==> src/rtl/checkout_if.sv <==
// Checkout bus: request/selector/slot inputs from the exit side, result outputs to the fee display.
interface checkout_if #(
    parameter int unsigned FEE_W = 12
);
    logic             req;
    logic [3:0]       selector;
    logic [10:0]      timer;
    logic [10:0]      p1;
    logic [10:0]      p2;
    logic [10:0]      p3;
    logic [10:0]      p4;
    logic [10:0]      p5;
    logic [10:0]      p6;
    logic [5:0]       occupied;
    logic             busy;
    logic             done;
    logic             err;
    logic [5:0]       slot_release;
    logic [10:0]      duration;
    logic [5:0]       units;
    logic [FEE_W-1:0] fee;

    modport master (
        output req, selector, timer, p1, p2, p3, p4, p5, p6, occupied,
        input  busy, done, err, slot_release, duration, units, fee
    );

    modport slave (
        input  req, selector, timer, p1, p2, p3, p4, p5, p6, occupied,
        output busy, done, err, slot_release, duration, units, fee
    );
endinterface

==> src/rtl/checkout.sv <==
// Parking exit checkout: elapsed time for a slot, round-up billing with grace period,
// saturating fee, and a one-hot release pulse for the freed slot.
module checkout #(
    parameter int unsigned UNIT_TICKS  = 60,
    parameter int unsigned RATE        = 20,
    parameter int unsigned GRACE_TICKS = 15,
    parameter int unsigned FEE_W       = 12
) (
    input logic       clk,
    input logic       rst,
    checkout_if.slave bus
);

    localparam logic [FEE_W-1:0] FEE_MAX   = '1;
    localparam logic [10:0]      UNIT_STEP = 11'(UNIT_TICKS);

    typedef enum logic [1:0] {
        S_IDLE,
        S_LOAD,
        S_CALC,
        S_DONE
    } state_t;

    state_t           state_q, state_d;
    logic [3:0]       sel_q, sel_d;
    logic [10:0]      tlat_q, tlat_d;
    logic [10:0]      dur_q, dur_d;
    logic [10:0]      rem_q, rem_d;
    logic [5:0]       units_q, units_d;
    logic [FEE_W-1:0] fee_q, fee_d;
    logic             err_q, err_d;
    logic             done_q, done_d;
    logic             busy_q, busy_d;
    logic [5:0]       rel_q, rel_d;

    logic [5:0]       sel_onehot;
    logic [10:0]      p_sel;
    logic             slot_ok;
    logic [10:0]      diff;
    logic [31:0]      fee_sum;

    // Decode latched selector into a one-hot slot mask and pick that slot's check-in time
    always_comb begin
        sel_onehot = '0;
        p_sel      = '0;
        case (sel_q)
            4'd1: begin sel_onehot = 6'b000001; p_sel = bus.p1; end
            4'd2: begin sel_onehot = 6'b000010; p_sel = bus.p2; end
            4'd3: begin sel_onehot = 6'b000100; p_sel = bus.p3; end
            4'd4: begin sel_onehot = 6'b001000; p_sel = bus.p4; end
            4'd5: begin sel_onehot = 6'b010000; p_sel = bus.p5; end
            4'd6: begin sel_onehot = 6'b100000; p_sel = bus.p6; end
            default: begin sel_onehot = '0; p_sel = '0; end
        endcase
        // an invalid selector decodes to an empty mask, so it can never match occupied
        slot_ok = |(sel_onehot & bus.occupied);
        diff    = tlat_q - p_sel;
        fee_sum = 32'(fee_q) + RATE;
    end

    // Next-state and next-output computation for the checkout sequencer
    always_comb begin
        state_d = state_q;
        sel_d   = sel_q;
        tlat_d  = tlat_q;
        dur_d   = dur_q;
        rem_d   = rem_q;
        units_d = units_q;
        fee_d   = fee_q;
        err_d   = err_q;
        done_d  = 1'b0;
        rel_d   = '0;

        case (state_q)
            S_IDLE: begin
                if (bus.req) begin
                    sel_d   = bus.selector;
                    tlat_d  = bus.timer;
                    state_d = S_LOAD;
                end
            end
            S_LOAD: begin
                units_d = '0;
                fee_d   = '0;
                if (!slot_ok) begin
                    err_d   = 1'b1;
                    dur_d   = '0;
                    rem_d   = '0;
                    done_d  = 1'b1;
                    state_d = S_DONE;
                end else begin
                    err_d = 1'b0;
                    dur_d = diff;
                    rem_d = diff;
                    if (32'(diff) <= GRACE_TICKS) begin
                        done_d  = 1'b1;
                        rel_d   = sel_onehot;
                        state_d = S_DONE;
                    end else begin
                        state_d = S_CALC;
                    end
                end
            end
            S_CALC: begin
                units_d = units_q + 6'd1;
                fee_d   = (fee_sum > 32'(FEE_MAX)) ? FEE_MAX : fee_sum[FEE_W-1:0];
                if (32'(rem_q) <= UNIT_TICKS) begin
                    done_d  = 1'b1;
                    rel_d   = sel_onehot;
                    state_d = S_DONE;
                end else begin
                    rem_d = rem_q - UNIT_STEP;
                end
            end
            S_DONE: begin
                state_d = S_IDLE;
            end
            default: begin
                state_d = S_IDLE;
            end
        endcase

        busy_d = (state_d != S_IDLE);
    end

    // State and registered outputs; reset aborts any transaction in flight
    always_ff @(posedge clk or posedge rst) begin
        if (rst) begin
            state_q <= S_IDLE;
            sel_q   <= '0;
            tlat_q  <= '0;
            dur_q   <= '0;
            rem_q   <= '0;
            units_q <= '0;
            fee_q   <= '0;
            err_q   <= 1'b0;
            done_q  <= 1'b0;
            busy_q  <= 1'b0;
            rel_q   <= '0;
        end else begin
            state_q <= state_d;
            sel_q   <= sel_d;
            tlat_q  <= tlat_d;
            dur_q   <= dur_d;
            rem_q   <= rem_d;
            units_q <= units_d;
            fee_q   <= fee_d;
            err_q   <= err_d;
            done_q  <= done_d;
            busy_q  <= busy_d;
            rel_q   <= rel_d;
        end
    end

    assign bus.busy         = busy_q;
    assign bus.done         = done_q;
    assign bus.err          = err_q;
    assign bus.slot_release = rel_q;
    assign bus.duration     = dur_q;
    assign bus.units        = units_q;
    assign bus.fee          = fee_q;

endmodule
==> src/flat_wrapper.sv <==
// flat-port wrapper written by rule: the top's interface ports become plain ports
module checkout_flat 
#(
    parameter int unsigned UNIT_TICKS  = 60,
    parameter int unsigned RATE        = 20,
    parameter int unsigned GRACE_TICKS = 15,
    parameter int unsigned FEE_W       = 12
)
  (clk, rst, bus_req, bus_selector, bus_timer, bus_p1, bus_p2, bus_p3, bus_p4, bus_p5, bus_p6, bus_occupied, bus_busy, bus_done, bus_err, bus_slot_release, bus_duration, bus_units, bus_fee);
  checkout_if #(.FEE_W(FEE_W)) bus_i ();
  input logic clk;
  input logic rst;
  input wire logic [$bits(bus_i.req)-1:0] bus_req;
  input wire logic [$bits(bus_i.selector)-1:0] bus_selector;
  input wire logic [$bits(bus_i.timer)-1:0] bus_timer;
  input wire logic [$bits(bus_i.p1)-1:0] bus_p1;
  input wire logic [$bits(bus_i.p2)-1:0] bus_p2;
  input wire logic [$bits(bus_i.p3)-1:0] bus_p3;
  input wire logic [$bits(bus_i.p4)-1:0] bus_p4;
  input wire logic [$bits(bus_i.p5)-1:0] bus_p5;
  input wire logic [$bits(bus_i.p6)-1:0] bus_p6;
  input wire logic [$bits(bus_i.occupied)-1:0] bus_occupied;
  output wire logic [$bits(bus_i.busy)-1:0] bus_busy;
  output wire logic [$bits(bus_i.done)-1:0] bus_done;
  output wire logic [$bits(bus_i.err)-1:0] bus_err;
  output wire logic [$bits(bus_i.slot_release)-1:0] bus_slot_release;
  output wire logic [$bits(bus_i.duration)-1:0] bus_duration;
  output wire logic [$bits(bus_i.units)-1:0] bus_units;
  output wire logic [$bits(bus_i.fee)-1:0] bus_fee;
  assign bus_i.req = bus_req;
  assign bus_i.selector = bus_selector;
  assign bus_i.timer = bus_timer;
  assign bus_i.p1 = bus_p1;
  assign bus_i.p2 = bus_p2;
  assign bus_i.p3 = bus_p3;
  assign bus_i.p4 = bus_p4;
  assign bus_i.p5 = bus_p5;
  assign bus_i.p6 = bus_p6;
  assign bus_i.occupied = bus_occupied;
  assign bus_busy = bus_i.busy;
  assign bus_done = bus_i.done;
  assign bus_err = bus_i.err;
  assign bus_slot_release = bus_i.slot_release;
  assign bus_duration = bus_i.duration;
  assign bus_units = bus_i.units;
  assign bus_fee = bus_i.fee;
  checkout #(.UNIT_TICKS(UNIT_TICKS), .RATE(RATE), .GRACE_TICKS(GRACE_TICKS), .FEE_W(FEE_W)) u_core (.clk(clk), .rst(rst), .bus(bus_i));
endmodule
==> config.mk <==
export PLATFORM = ihp-sg13g2
export DESIGN_NAME = checkout_flat
export DESIGN_NICKNAME = d
export VERILOG_FILES = /design/src/rtl/checkout_if.sv /design/src/rtl/checkout.sv /design/src/flat_wrapper.sv
export SDC_FILE = /design/constraint.sdc
export NUM_CORES = 1
export LEC_CHECK = 0
export ABC_CLOCK_PERIOD_IN_PS = 5800
export BUFFER_PORTS_ARGS = -buffer_cell sg13g2_buf_4
export CORE_MARGIN = 20
export CORE_UTILIZATION = 59
export CTS_CLUSTER_DIAMETER = 150
export CTS_CLUSTER_SIZE = 6
export DETAILED_ROUTE_END_ITERATION = 8
export GPL_TIMING_DRIVEN = 1
export PLACE_DENSITY = 0.88
export SETUP_SLACK_MARGIN = 0.05
export SLEW_MARGIN = 25
export SYNTH_ARGS = -nofsm -noshare
export SYNTH_HDL_FRONTEND = slang
export SYNTH_SLANG_ARGS = --single-unit
export TNS_END_PERCENT = 5
==> constraint.sdc <==
create_clock -name clk -period 5.8 [get_ports clk]
set_input_delay 0.58 -clock clk [delete_from_list [all_inputs] [get_ports clk]]
set_output_delay 0.58 -clock clk [all_outputs]
set_load 0.01 [all_outputs]
=== Word-level counts from Yosys, hierarchy flattened ===
Cells that the tools add are included.

* Register bits: 66
* Input bits: 90
* Output and inout bits: 38
* Word-level logic and storage cells: 57

* $add $sub $neg: 4
* Order comparisons: 3
* Eq/ne operators: 10
* Mux-type cells: 22
* Bitwise operators: 1
* Reductions and logical operators: 6

{| class="wikitable"
|+ Operator list
! operator !! number
|-
| one-hot mux 11 bit (6 select lines) || 1
|-
| one-hot mux 6 bit (6 select lines) || 1
|-
| > comparator 32 x 12 -> 1 bit (second input constant) || 1
|-
| one-hot mux 12 bit (2 select lines) || 1
|-
| one-hot mux 6 bit (2 select lines) || 2
|-
| two-way mux 11 bit || 2
|-
| one-hot mux 11 bit (2 select lines) || 1
|-
| two-way mux 6 bit || 3
|-
| adder 12 x 5 -> 13 bit (second input constant) || 1
|-
| equality test 4 x 3 -> 1 bit (second input constant) || 3
|-
| two-way mux 12 bit || 1
|-
| <= comparator 11 x 4 -> 1 bit (second input constant) || 1
|-
| <= comparator 11 x 6 -> 1 bit (second input constant) || 1
|-
| subtractor 11 bit || 1
|-
| subtractor 11 x 6 -> 11 bit (second input constant) || 1
|-
| equality test 4 x 2 -> 1 bit (second input constant) || 2
|-
| one-hot mux 2 bit (4 select lines) || 1
|-
| adder 6 x 1 -> 6 bit (second input constant) || 1
|-
| bitwise AND 6 bit || 1
|-
| two-way mux 2 bit || 3
|-
| OR reduction 6 bit || 1
|-
| two-way mux 1 bit || 5
|-
| equality test 2 bit (second input constant) || 2
|-
| equality test 4 x 1 -> 1 bit (second input constant) || 1
|-
| other kinds (6) || 8
|}

=== Depth between registers and ports, before layout ===
Gate-level depths: netlist (run 1).

* Depth in word-level cells: 8
* Mapped depth: 15
* Depth with buffers taken out: 12

=== Worst setup path before layout (run 1) ===
Ideal clock, no wire load.

* Path kind: input to register
* From: in bus_p3[2]
* To: reg u_core.rel_q[1] (netlist: u_core.bus.slot_release[1])
* Library setup time: 140 ps
* Data arrival time: 2159 ps
* Required time: 5660 ps
* Path slack: 3501 ps
* Stages: 12
* Buffers on the path: 0
* Cell sequence: inv_1 > o21ai_1 > a221oi_1 > xor2_1 > and2_2 > a21oi_2 > a221oi_1 > or3_1 > a221oi_1 > nor4_1 > nor3_2 > nor4_1

* Word-level cells in the longest chain between the ends: 6

{| class="wikitable"
|+ RTL lines
! what !! RTL line !! text
|-
| start, declared || flat_wrapper.sv:18 || <nowiki>input wire logic [$bits(bus_i.p3)-1:0] bus_p3;</nowiki>
|-
| one-hot mux 11 bit (6 select lines) || checkout.sv:46 || <nowiki>case (sel_q)</nowiki>
|-
| subtractor 11 bit || checkout.sv:57 || <nowiki>diff = tlat_q - p_sel;</nowiki>
|-
| <= comparator 11 x 4 -> 1 bit || checkout.sv:95 || <nowiki>if (32'(diff) <= GRACE_TICKS) begin</nowiki>
|-
| two-way mux 6 bit || checkout.sv:95 ||
|-
| two-way mux 6 bit || checkout.sv:85 || <nowiki>if (!slot_ok) begin</nowiki>
|-
| one-hot mux 6 bit (2 select lines) || checkout.sv:74 || <nowiki>case (state_q)</nowiki>
|-
| via u_core.rel_d[1] || checkout.sv:34 || <nowiki>logic [5:0] rel_q, rel_d;</nowiki>
|-
| end signal, assigned || checkout.sv:151 || <nowiki>rel_q <= rel_d;</nowiki>
|-
| end, declared || checkout.sv:34 ||
|}

The timed path passes the listed nets, and every way through them passes these cells.
A chain may end at the register's enable or synchronous reset.

=== Worst setup path in the final report (run 1) ===
* From: reg u_core.sel_q[0]
* To: reg u_core.rel_q[5] (netlist: u_core.bus.slot_release[5])

* Word-level cells in the longest chain between the ends: 7
* Elaborated cells between the ends (all ways): 16
* Classes of those cells: 1 x add/sub; 1 x order compare; 6 x eq/ne; 6 x mux; 1 x bitwise; 1 x reduce/logical

{| class="wikitable"
|+ RTL lines
! what !! RTL line !! text
|-
| start, declared || checkout.sv:25 || <nowiki>logic [3:0] sel_q, sel_d;</nowiki>
|-
| start signal, assigned || checkout.sv:142 || <nowiki>sel_q <= sel_d;</nowiki>
|-
| equality test 4 x 3 -> 1 bit, or another cell as far along || checkout.sv:46 ||
|-
| one-hot mux 11 bit (6 select lines) || checkout.sv:46 ||
|-
| subtractor 11 bit || checkout.sv:57 ||
|-
| <= comparator 11 x 4 -> 1 bit || checkout.sv:95 ||
|-
| two-way mux 6 bit || checkout.sv:95 ||
|-
| two-way mux 6 bit || checkout.sv:85 ||
|-
| one-hot mux 6 bit (2 select lines) * || checkout.sv:74 ||
|-
| via u_core.rel_d[5] || checkout.sv:34 ||
|}

Mark *: on every way through the listed nets, which the timed path passes. The rest lies on a longest branch.

==> flow_metrics.py, run 1 <==
metrics = {
    "placement": {
        "gp_congestion": 0.619,
        "portBuffers": 127,
        "post-place-ws_ns": 3.02,
        "hpwlAfterDp_um": 15800,
        "dp_cells": 658,
    },
    "global_routing": {
        "gr-total-overflow": 0,
        "grt_pass1_vias": 4333,
        "grt_use_total": 0.112,
        "grt_max_degree": 17,
        "grt_pass1_wl_um": 30400,
        "antenna_found_initial": 0,
    },
    "finish": {
        "fillers": 508,
        "final_common_cell": "buf_4",
        "multi_input_area_um2": 4070,
        "final_layout_size_suffix_gt1_frac": 0.220,
        "final_cell_mix": "128 x buf_4, 65 x dfrbpq_1, 58 x nand2_1, 53 x o21ai_1, 47 x inv_1",
        "diodes": 0,
        "regArea_um2": 3180,
        "final_nets": 767,
        "area_delta_synth_final_pct": 28.7,
        "fin_cells": 690,
    },
    "sta": {
        "finalHoldViolCount": 0,
        "fin_setup_tns_ns": 0,
        "layout_setup_ws_ns": 2.94,
        "worst_pin_slew_ns": 0.500,
        "fin_crit_ns": 2.86,
        "rsz0062_at_grt": "no",
        "slew_headroom": 0.801,
        "fin_skew_ns": 0.00383,
        "setup_viol": 0,
        "fin_crit_sh": 0.493,
        "drv_fanout": 1,
        "slew_viol_final": 0,
        "clock.fmax_mhz": 350,
    },
    "drt": {
        "ant_nets": 0,
        "drt_first_pass_iters": 5,
        "drt-initial-drc-count": 375,
        "drc": 0,
        "vias": 4534,
        "drt-total-wl_um": 19400,
        "wl_per_cell_um": 28.1,
        "viasPerCell": 6.57,
    },
    "critical_path": {
        "worstSetupPathType": "reg2reg",
        "max_stage_delay_ns": 0.32,
        "r2r-start": "u_core.sel_q[0]",
        "worst_path_max_delay_cell": "a221oi_1",
        "cpMostUsedCell": "buf_1",
        "worstSetupStartpointType": "flop",
        "path_cells": "buf_1 > buf_1 > buf_1 > inv_1 > nand3_1 > a21oi_1 > o21ai_1 > a21o_1 > a21oi_2 > a221oi_1 > nor4_2 > a221oi_1 > nor4_1 > nor3_2 > nor2b_1",
        "cp_max_fo": 8,
        "setup.worst_path.end_class": "flop",
        "arrival_ns": 3.06,
        "cp.required_ns": 6.00,
        "startpoint": "u_core.sel_q[0]",
    },
    "synth": {
        "syn_area_per_cell_um2": 14.7,
        "synth_area_um2": 7790,
        "synth_ff_type": "dfrbpq_1",
        "ys_top_cells_by_area": "dfrbpq_1 41%, mux2_1 6.8%, o21ai_1 6.2%, nand2_1 5.4%, nand3_1 3.5%",
        "ys_seq_area_frac": 0.409,
        "synth_seq_cells": 65,
        "yosysWarnings": 1,
        "synth_top_area_frac": 0.409,
        "syn-instance-count": 530,
        "ys_types": 36,
        "yosys.area.top_type": "dfrbpq_1",
        "syn-num-nets": 620,
    },
    "pwr": {
        "max-vdd-ir-drop_v": 0.00384,
        "p_per_area_nw_per_um2": 241,
        "leakagePower_nw": 242,
        "finalPower_mw": 2.41,
    },
    "clocking": {
        "cts_resized": 0,
        "numClockSinks": 65,
        "ctsHtreeMaxLevel": 4,
        "clk_pin_slew_ns": 0.03,
        "cts_root_buffer": "buf_4",
        "clk_latency_ns": 0.33,
        "cts_tree": "done",
        "cts_buffers": 17,
        "ctsHoldBuffers": 0,
        "clockBufferDepth": 2,
        "cts_setup_buffers": 0,
    },
    "hold_path": {
        "worstHoldStart": "u_core.bus.duration[7]",
        "hold_path.class": "reg2reg",
    },
    "die": {
        "tap_cells": 0,
        "start_util": 0.620,
        "core_region_area_um2": 12600,
        "fp.dieW_um": 155,
        "io_pins": 128,
        "fp.dieH_um": 155,
        "die_area_um2": 24000,
        "rows": 29,
    },
    "outcome": {
        "status": "finished with violations",
        "violations": "fanout limit",
    },
    "run": {
        "maxCapViolations": 0,
    },
}
==> stage by stage <==
step / util / cell area [um2] / hold slack [ns]
6_report: 0.798 / 10000 / 0.288
5_1_grt: 0.798 / 10000 / 0.313
4_1_cts: 0.798 / 10000 / 0.291
3_5_place_dp: 0.760 / 9560 / 0.281
3_3_place_gp: 0.760 / 9560 / 0.269
2_1_floorplan: - / 7790 / 0.260
==> area by class of cell <==
| class | count | share of cell area |
|---|---|---|
| multi-input cells | 395 | 0.406 |
| flip-flops and latches | 65 | 0.317 |
| repair buffers | 166 | 0.212 |
| clock buffers | 17 | 0.0391 |
| inverters | 32 | 0.0174 |
| clock inverters | 15 | 0.00814 |
==> kinds of logic (layout without fill, tap and decap cells) <==
| kind of cell | after synthesis | after routing | synth area share |
|---|---|---|---|
| AO/OA/AOI/OAI | 121 | 121 | 0.160 |
| flip-flops | 65 | 65 | 0.409 |
| AND/OR/NAND/NOR | 227 | 227 | 0.261 |
| multiplexers | 29 | 29 | 0.0675 |
| buffers and inverters | 70 | 230 | 0.0689 |
| XOR/XNOR | 18 | 18 | 0.0335 |
==> final timing paths <==
path | endpoint | slack (ns) | cells after the start
min in group asynchronous | u_core.bus.units[3] | 0.56 | 2
max in group asynchronous | u_core.bus.err | 4.14 | 7
min reg2reg | u_core.bus.duration[7] | 0.29 | 2
max reg2reg | u_core.bus.slot_release[5] | 2.94 | 15
max | u_core.bus.slot_release[5] | 2.94 | 15
min | u_core.bus.duration[7] | 0.29 | 2
==> cell usage after synthesis (all sizes together), types with 12 or more instances <==
cell type  number
a21oi          29
and2           13
a221oi         15
a21o           12
nor3           23
inv            32
o21ai          53
a22oi          12
nand3          30
mux2           29
dfrbpq         65
buf            38
nand2          58
nor2           36
nand2b         13
==> registers in the layout, indices dropped and copies added, names as in the netlist, 2 cells and up <==
name                     flops
u_core.bus.slot_release      6
u_core.rem_q                11
u_core.bus.duration         11
u_core.bus.fee              11
u_core.sel_q                 4
u_core.tlat_q               11
u_core.bus.units             6
u_core.state_q               2
==> critical path, delay by kind of cell, from the launching register on <==
family | cells | cell delay [ns]
flip-flops | 1 | 0.23
AND/OR/NAND/NOR | 5 | 0.61
AO/OA/AOI/OAI | 6 | 1.09
buffers and inverters | 4 | 0.81
==> power by group <==
| part | total, mW | switching (mW) | internal (mW) |
|---|---|---|---|
| Combinational | 1.15 | 0.658 | 0.492 |
| Clock | 0.345 | 0.130 | 0.215 |
| Sequential | 0.917 | 0.0914 | 0.825 |
| Total | 2.41 | 0.880 | 1.53 |
==> metal layers <==
metal | track usage | up-vias | wire (um)
Metal1 | - | 2219 | -
Metal5 | 0 | - | 8
Metal4 | 0.00231 | 3 | 1180
Metal3 | 0.158 | 236 | 7920
Metal2 | 0.309 | 2076 | 10300
No activity file was read; power rests on OpenSTA's default activity.
==> inputs of run 2 (changes only) <==
--- a/config.mk
+++ b/config.mk
@@ -5,15 +5,16 @@
 export SDC_FILE = /design/constraint.sdc
 export NUM_CORES = 1
 export LEC_CHECK = 0
-export ABC_CLOCK_PERIOD_IN_PS = 5800
+export ABC_AREA = 1
+export ABC_CLOCK_PERIOD_IN_PS = 2900
 export BUFFER_PORTS_ARGS = -buffer_cell sg13g2_buf_4
 export CORE_MARGIN = 20
-export CORE_UTILIZATION = 59
+export CORE_UTILIZATION = 53
 export CTS_CLUSTER_DIAMETER = 150
 export CTS_CLUSTER_SIZE = 6
 export DETAILED_ROUTE_END_ITERATION = 8
 export GPL_TIMING_DRIVEN = 1
-export PLACE_DENSITY = 0.88
+export PLACE_DENSITY = 0.82
 export SETUP_SLACK_MARGIN = 0.05
 export SLEW_MARGIN = 25
 export SYNTH_ARGS = -nofsm -noshare
==> constraint.sdc (replaced) <==
create_clock -name clk -period 2.9 [get_ports clk]
set_input_delay 0.29 -clock clk [delete_from_list [all_inputs] [get_ports clk]]
set_output_delay 0.29 -clock clk [all_outputs]
set_load 0.01 [all_outputs]
==> run 2 against run 1 <==
Net effect:
- the run still ends with fanout limit unresolved
- first-iteration DRC count decreased by 45%
- largest power group is now sequential cells
- wire length is 15% lower
- non-clock buffer count fell by 11
- clock power rose by 100%
==> flow_metrics.py, run 2 <==
metrics = {
    "outcome": {
        "status": "finished with violations",
        "violations": "fanout limit",
    },
    "placement": {
        "portBuffers": 127,
        "post_dp_cell_area_um2": 8740,
        "hpwlAfterDp_um": 13700,
        "dp_cells": 609,
        "gp_congestion": 0.545,
    },
    "global_routing": {
        "grt_pass1_wl_um": 25900,
        "grt_pass1_vias": 3825,
        "grt_use_total": 0.0975,
        "grt_max_degree": 17,
        "gr-total-overflow": 0,
        "antenna_found_initial": 0,
    },
    "drt": {
        "wl_per_cell_um": 25.7,
        "drt_first_pass_iters": 4,
        "drt-initial-drc-count": 205,
        "dr_wl_metal4_um": 1050,
        "drc": 0,
        "ant_nets": 0,
        "dr_wl_metal3_um": 6040,
        "viasPerCell": 5.83,
        "vias": 3735,
        "drt-total-wl_um": 16500,
        "routed.top_layer": "Metal5",
        "metal2_length_um": 9350,
    },
    "critical_path": {
        "worstSetupPathType": "reg2reg",
        "worst_path_max_delay_cell": "dfrbpq_1",
        "max_stage_delay_ns": 0.20,
        "cpMostUsedCell": "nand2_2",
        "cp.required_ns": 3.09,
        "cp_max_fo": 8,
        "crit_buf_inv": 3,
        "setup.worst_path.end_class": "flop",
        "arrival_ns": 2.52,
        "crit_family": "simple AND/OR/NAND/NOR gates",
        "path_cells": "buf_1 > nor2_2 > nand2_2 > inv_4 > buf_1 > a22oi_1 > nand4_1 > nor2_1 > nor2_1 > nand2_2 > nand3_1 > nand2_2 > nand2_2 > nand2_2 > nand2_1 > xor2_1 > nand2_2 > nor2_2 > nand2_2 > nand2_1 > nand2_1 > nand2_1",
        "worstSetupStartpointType": "flop",
    },
    "die": {
        "fp.dieH_um": 154,
        "die_area_um2": 23700,
        "tap_cells": 0,
        "start_util": 0.552,
        "rows": 29,
        "core_region_area_um2": 12500,
        "fp.dieW_um": 154,
        "io_pins": 128,
    },
    "synth": {
        "synth_comb_area_leader": "simple AND/OR/NAND/NOR gates",
        "ys_seq_area_frac": 0.462,
        "synth_seq_cells": 65,
        "synth_area_um2": 6890,
        "ys_top_cells_by_area": "dfrbpq_1 46%, nand2_1 6.8%, nor2_1 4.5%, o21ai_1 4.3%, a22oi_1 4.1%",
        "ys_types": 32,
        "synth_common_cells": "65 x dfrbpq_1, 65 x nand2_1, 50 x inv_1",
        "yosys.area.top_type": "dfrbpq_1",
        "synthMuxAreaShare": 0.0263,
        "synth_ff_type": "dfrbpq_1",
        "synthSimpleGateAreaFrac": 0.268,
        "syn_area_per_cell_um2": 14.6,
        "synth_top_area_frac": 0.462,
        "yosys.area_share.xor_xnor": 0.0316,
        "yosysWarnings": 1,
        "synth_compound_gate_area_share": 0.135,
        "syn-instance-count": 472,
        "syn-num-nets": 562,
    },
    "finish": {
        "final_nets": 718,
        "final_cell_mix": "128 x buf_4, 65 x nand2_1, 65 x inv_1, 65 x dfrbpq_1, 43 x nor2_1",
        "diodes": 0,
        "fin_area_um2": 9210,
        "fin_cells": 641,
        "final_layout_size_suffix_gt1_frac": 0.289,
        "area_delta_synth_final_pct": 33.7,
        "final_common_cell": "buf_4",
    },
    "sta": {
        "setup_viol": 0,
        "fin_setup_tns_ns": 0,
        "fin_crit_sh": 0.803,
        "rsz0062_at_grt": "no",
        "fin_skew_ns": 0.00370,
        "fin_crit_ns": 2.33,
        "hold_ws_ns": 0.139,
        "drv_fanout": 1,
        "slew_headroom": 0.833,
        "worst_pin_slew_ns": 0.420,
        "clock.fmax_mhz": 430,
        "slew_viol_final": 0,
        "finalHoldViolCount": 0,
    },
    "pwr": {
        "seq_power_share": 0.423,
        "power.internal_mw": 2.77,
        "finalPower_mw": 4.16,
        "swShare": 0.334,
        "leakagePower_nw": 275,
        "max-vdd-ir-drop_v": 0.00907,
        "p_sw_mw": 1.39,
        "combinationalPowerShare": 0.409,
        "p_per_area_nw_per_um2": 452,
        "p_clk_frac": 0.168,
    },
    "hold_path": {
        "hold_path.class": "in2reg",
    },
    "clocking": {
        "cts_tree": "done",
        "ctsHtreeMaxLevel": 4,
        "cts_setup_buffers": 0,
        "cts_root_buffer": "buf_4",
        "cts_resized": 0,
        "clockBufferDepth": 2,
        "clk_latency_ns": 0.32,
        "ctsHoldBuffers": 0,
        "cts_buffers": 17,
        "clk_pin_slew_ns": 0.03,
        "numClockSinks": 65,
    },
    "run": {
        "maxCapViolations": 0,
    },
}
==> run 2: changes by cell type in the layout (fill, tap and decap cells not counted), moves of 10 or more <==
cell	change
mux2_1	-19
inv_1	+18
nor2_2	+11
and2_1	-10
nor3_1	-14
a21o_1	-10
buf_1	-11
nand2_2	+17
o21ai_1	-20
a22oi_1	+14
a221oi_1	-12
==> run 2: stage by stage <==
stage          utilization  setup WS [ns]
3_5_place_dp         0.701          0.639
4_1_cts              0.739          0.581
2_1_floorplan            -          0.973
6_report             0.739          0.572
5_1_grt              0.739          0.316
3_3_place_gp         0.701          0.744
==> run 2: final cells by class <==
cell class / instances / area (um2)
Fill cell: 581 / 3260
Sequential cell: 65 / 3180
Multi-Input combinational cell: 333 / 3180
Timing Repair Buffer: 155 / 2050
Clock buffer: 17 / 392
Inverter: 56 / 327
Clock inverter: 15 / 81.6
==> run 2: worst paths after layout <==
check / start / to / slack (ns) / depth (start not counted)
setup / recovery: u_core.sel_q[0] / u_core.bus.done / 0.57 / 22
hold / removal: bus_selector[1] / u_core.sel_q[1] / 0.14 / 3
setup reg to reg: u_core.sel_q[0] / u_core.bus.done / 0.57 / 22
hold reg to reg: u_core.bus.duration[6] / u_core.bus.duration[6] / 0.29 / 2
max in group asynchronous: rst / u_core.bus.duration[5] / 1.85 / 5
min in group asynchronous: rst / u_core.sel_q[3] / 0.32 / 2
==> run 2: routing by layer <==
layer   track usage  vias to the layer above
Metal4      0.00891                        2
Metal1            -                     1942
Metal5            0                        -
Metal3        0.127                      111
Metal2        0.273                     1680
==> run 2: cell families (layout without fill, tap and decap cells) <==
group / Yosys count / count (layout)
DFF: 65 / 65
xor gates and xnor gates: 15 / 15
AOI/OAI and AO/OA: 95 / 95
and+or+nand+nor: 213 / 213
muxes: 10 / 10
buffers and inverters: 74 / 243
==> run 2: worst reg2reg max path, stage delays in order, from the launching register on <==
cell      delay [ns]
dfrbpq_1        0.20
buf_1           0.18
nor2_2          0.09
nand2_2         0.07
inv_4           0.04
buf_1           0.15
a22oi_1         0.14
nand4_1         0.16
nor2_1          0.13
nor2_1          0.07
nand2_2         0.05
nand3_1         0.14
nand2_2         0.08
nand2_2         0.05
nand2_2         0.04
nand2_1         0.06
xor2_1          0.12
nand2_2         0.07
nor2_2          0.07
nand2_2         0.07
nand2_1         0.05
nand2_1         0.12
nand2_1         0.06
==> run 2: power groups by stage <==
stage,Combinational [mW],Clock (mW),Sequential [mW]
after floorplan,1.20,0,1.76
after global placement,1.62,0,1.76
after detailed placement,1.69,0,1.77
after CTS,1.70,0.708,1.76
after global routing,1.89,0.748,1.78
final,1.70,0.699,1.76
==> inputs of run 3 (changes only) <==
--- a/config.mk
+++ b/config.mk
@@ -5,16 +5,16 @@
 export SDC_FILE = /design/constraint.sdc
 export NUM_CORES = 1
 export LEC_CHECK = 0
-export ABC_AREA = 1
-export ABC_CLOCK_PERIOD_IN_PS = 2900
+export ABC_AREA = 0
+export ABC_CLOCK_PERIOD_IN_PS = 2000
 export BUFFER_PORTS_ARGS = -buffer_cell sg13g2_buf_4
 export CORE_MARGIN = 20
-export CORE_UTILIZATION = 53
+export CORE_UTILIZATION = 49
 export CTS_CLUSTER_DIAMETER = 150
 export CTS_CLUSTER_SIZE = 6
 export DETAILED_ROUTE_END_ITERATION = 8
 export GPL_TIMING_DRIVEN = 1
-export PLACE_DENSITY = 0.82
+export PLACE_DENSITY = 0.78
 export SETUP_SLACK_MARGIN = 0.05
 export SLEW_MARGIN = 25
 export SYNTH_ARGS = -nofsm -noshare
==> constraint.sdc (replaced) <==
create_clock -name clk -period 2 [get_ports clk]
set_input_delay 0.2 -clock clk [delete_from_list [all_inputs] [get_ports clk]]
set_output_delay 0.2 -clock clk [all_outputs]
set_load 0.01 [all_outputs]
==> run 3 against run 2 <==
Net effect:
- the run ends with fanout limit, setup timing unresolved
- clock power up 44%
- via count up 30%
- hold slack worse by 0.12 ns
- setup slack worse by 0.95 ns
- clock skew up 0.0013 ns
- global-route usage up 0.098 points
- utilization down 1.2 points
- clock-buffer cell count unchanged
- sequential share of layout area down 5.7 points
==> flow_metrics.py, run 3 (synthesis gave the netlist of run 1 again) <==
metrics = {
    "sta": {
        "fin_setup_tns_ns": -4.05,
        "slew_headroom": 0.710,
        "rsz0062_at_grt": "yes",
        "drv_fanout": 1,
        "layout_setup_ws_ns": -0.379,
        "slew_viol_final": 0,
        "finalHoldViolCount": 0,
        "fin_crit_ns": 2.38,
        "setup_viol": 16,
        "worst_pin_slew_ns": 0.726,
        "clock.fmax_mhz": 420,
        "fin_crit_sh": 1.19,
        "fin_skew_ns": 0.00501,
        "hold_ws_ns": 0.0215,
    },
    "pwr": {
        "max-vdd-ir-drop_v": 0.0109,
        "finalPower_mw": 7.88,
        "leakagePower_nw": 355,
        "p_per_area_nw_per_um2": 713,
    },
    "clocking": {
        "numClockSinks": 65,
        "cts_root_buffer": "buf_4",
        "clk_latency_ns": 0.34,
        "clk_pin_slew_ns": 0.04,
        "clockBufferDepth": 2,
        "ctsHtreeMaxLevel": 4,
        "cts_buffers": 17,
        "cts_tree": "done",
    },
    "critical_path": {
        "r2r-start": "u_core.sel_q[1]",
        "regToRegSetupSlack_ns": -0.38,
        "worstSetupPathType": "reg2reg",
        "max_stage_delay_ns": 0.31,
        "cp_max_fo": 6,
        "path_cells": "buf_1 > nor2b_2 > buf_2 > nand2_1 > o21ai_1 > a221oi_1 > o21ai_1 > buf_1 > a221oi_1 > buf_2 > buf_1 > or2_1 > a221oi_1 > nor4_2 > nor3_2 > buf_8 > nor4_2",
        "r2r_cells": 17,
        "crit_family": "compound AO/OA/AOI/OAI gates",
        "cp.depth": 17,
        "worst_path_max_delay_cell": "a221oi_1",
        "cp.required_ns": 2.21,
        "setup.worst_path.end_class": "flop",
        "crit_buf_inv": 6,
        "rr_endpoint": "u_core.bus.slot_release[3]",
        "arrival_ns": 2.59,
        "worstSetupStartpointType": "flop",
    },
    "global_routing": {
        "grt_use_total": 0.0985,
        "gr-total-overflow": 0,
        "grt_pass1_wl_um": 31500,
        "grt_pass1_vias": 4651,
        "grt_max_degree": 17,
        "antenna_found_initial": 0,
    },
    "drt": {
        "drt_first_pass_iters": 5,
        "dr_wl_metal3_um": 8950,
        "wl_per_cell_um": 25.7,
        "drt-total-wl_um": 20400,
        "drc": 0,
        "vias": 4838,
        "metal2_length_um": 10500,
        "viasPerCell": 6.09,
        "ant_nets": 0,
        "drt-initial-drc-count": 310,
        "dr_wl_metal4_um": 904,
    },
    "placement": {
        "gp_congestion": 0.614,
        "portBuffers": 127,
        "hpwlAfterDp_um": 16300,
        "dp_cells": 741,
    },
    "finish": {
        "fin_cells": 794,
        "final_layout_size_suffix_gt1_frac": 0.254,
        "area_delta_synth_final_pct": 41.8,
        "final_nets": 871,
        "final_cell_mix": "128 x buf_4, 117 x buf_1, 61 x dfrbpq_1, 57 x nand2_1, 53 x o21ai_1",
        "final_common_cell": "buf_4",
        "diodes": 0,
    },
    "die": {
        "rows": 32,
        "die_area_um2": 27600,
        "fp.dieW_um": 166,
        "io_pins": 128,
        "start_util": 0.512,
        "fp.dieH_um": 166,
        "tap_cells": 0,
        "core_region_area_um2": 15200,
    },
    "outcome": {
        "violations": "fanout limit, setup timing",
        "status": "finished with violations",
    },
    "hold_path": {
        "worstHoldStart": "bus_selector[3]",
        "hold_path.class": "in2reg",
        "min_to": "u_core.sel_q[3]",
        "holdPathStages": 3,
    },
    "run": {
        "maxCapViolations": 0,
    },
}
## run 3: cell count changes in the layout (fill, tap and decap cells not counted), moves of 9 or more
| cell | before | now |
|---|---|---|
| buf_2 | 0 | 21 |
| a21o_1 | 2 | 12 |
| and2_1 | 1 | 11 |
| nor2_1 | 43 | 33 |
| nor2_2 | 12 | 3 |
| buf_1 | 28 | 117 |
| mux2_1 | 10 | 29 |
| a221oi_1 | 3 | 15 |
| inv_1 | 65 | 47 |
| a22oi_1 | 26 | 12 |
| o21ai_1 | 33 | 53 |
| nand2_2 | 17 | 1 |
| nand2b_1 | 4 | 13 |
## run 3: routing by layer
metal | track usage | part of all wire | vias up
Metal5 | 0 | 0 | -
Metal4 | 0 | 0.044 | 0
Metal3 | 0.153 | 0.44 | 196
Metal2 | 0.253 | 0.52 | 2219
Metal1 | - | - | 2423
## run 3: worst register-to-register path, stage delays in order, from the launching register on
cell and delay (ns):
dfrbpq_2 0.21, buf_1 0.09, nor2b_2 0.09, buf_2 0.12
nand2_1 0.06, o21ai_1 0.10, a221oi_1 0.16, o21ai_1 0.18
buf_1 0.13, a221oi_1 0.05, buf_2 0.11, buf_1 0.08
or2_1 0.11, a221oi_1 0.31, nor4_2 0.12, nor3_2 0.18
buf_8 0.13, nor4_2 0.03
## run 3: final cells by class
class	instances	area [um2]
Clock inverter	15	81.6
Clock buffer	17	392
Timing Repair Buffer	270	3000
Sequential cell	65	3190
Fill cell	669	4160
Inverter	32	174
Multi-Input combinational cell	395	4210
## run 3: repair_timing
item,CTS,global route
setup buffers,12,9
hold buffers,0,0
pin swaps,16,15
resized for setup,17,14
endpoints found under the setup margin,18,21
## run 3: worst max path at each step
stage	start	end	slack, ns
floorplan	u_core.sel_q[0]	u_core.bus.slot_release[1]	-0.03
global placement	u_core.sel_q[2]	u_core.bus.slot_release[1]	-0.21
detailed placement	u_core.sel_q[2]	u_core.bus.slot_release[1]	-0.30
CTS	u_core.sel_q[2]	u_core.bus.slot_release[4]	-0.21
global route	u_core.sel_q[2]	u_core.bus.slot_release[3]	-0.53
finish	u_core.sel_q[1]	u_core.bus.slot_release[3]	-0.38
## run 3: report_power, final
part | internal (mW) | switching [mW]
Combinational | 2.00 | 2.19
Clock | 0.625 | 0.389
Sequential | 2.40 | 0.278
Total | 5.02 | 2.86
## run 3: metrics by stage
step / worst slack (ns) / cell area [um2] / util
3_3_place_gp: -0.214 / 10200 / 0.674
5_1_grt: -0.530 / 11000 / 0.726
3_5_place_dp: -0.304 / 10200 / 0.674
4_1_cts: -0.209 / 10900 / 0.718
2_1_floorplan: -0.0277 / 7800 / -
6_report: -0.379 / 11000 / 0.726
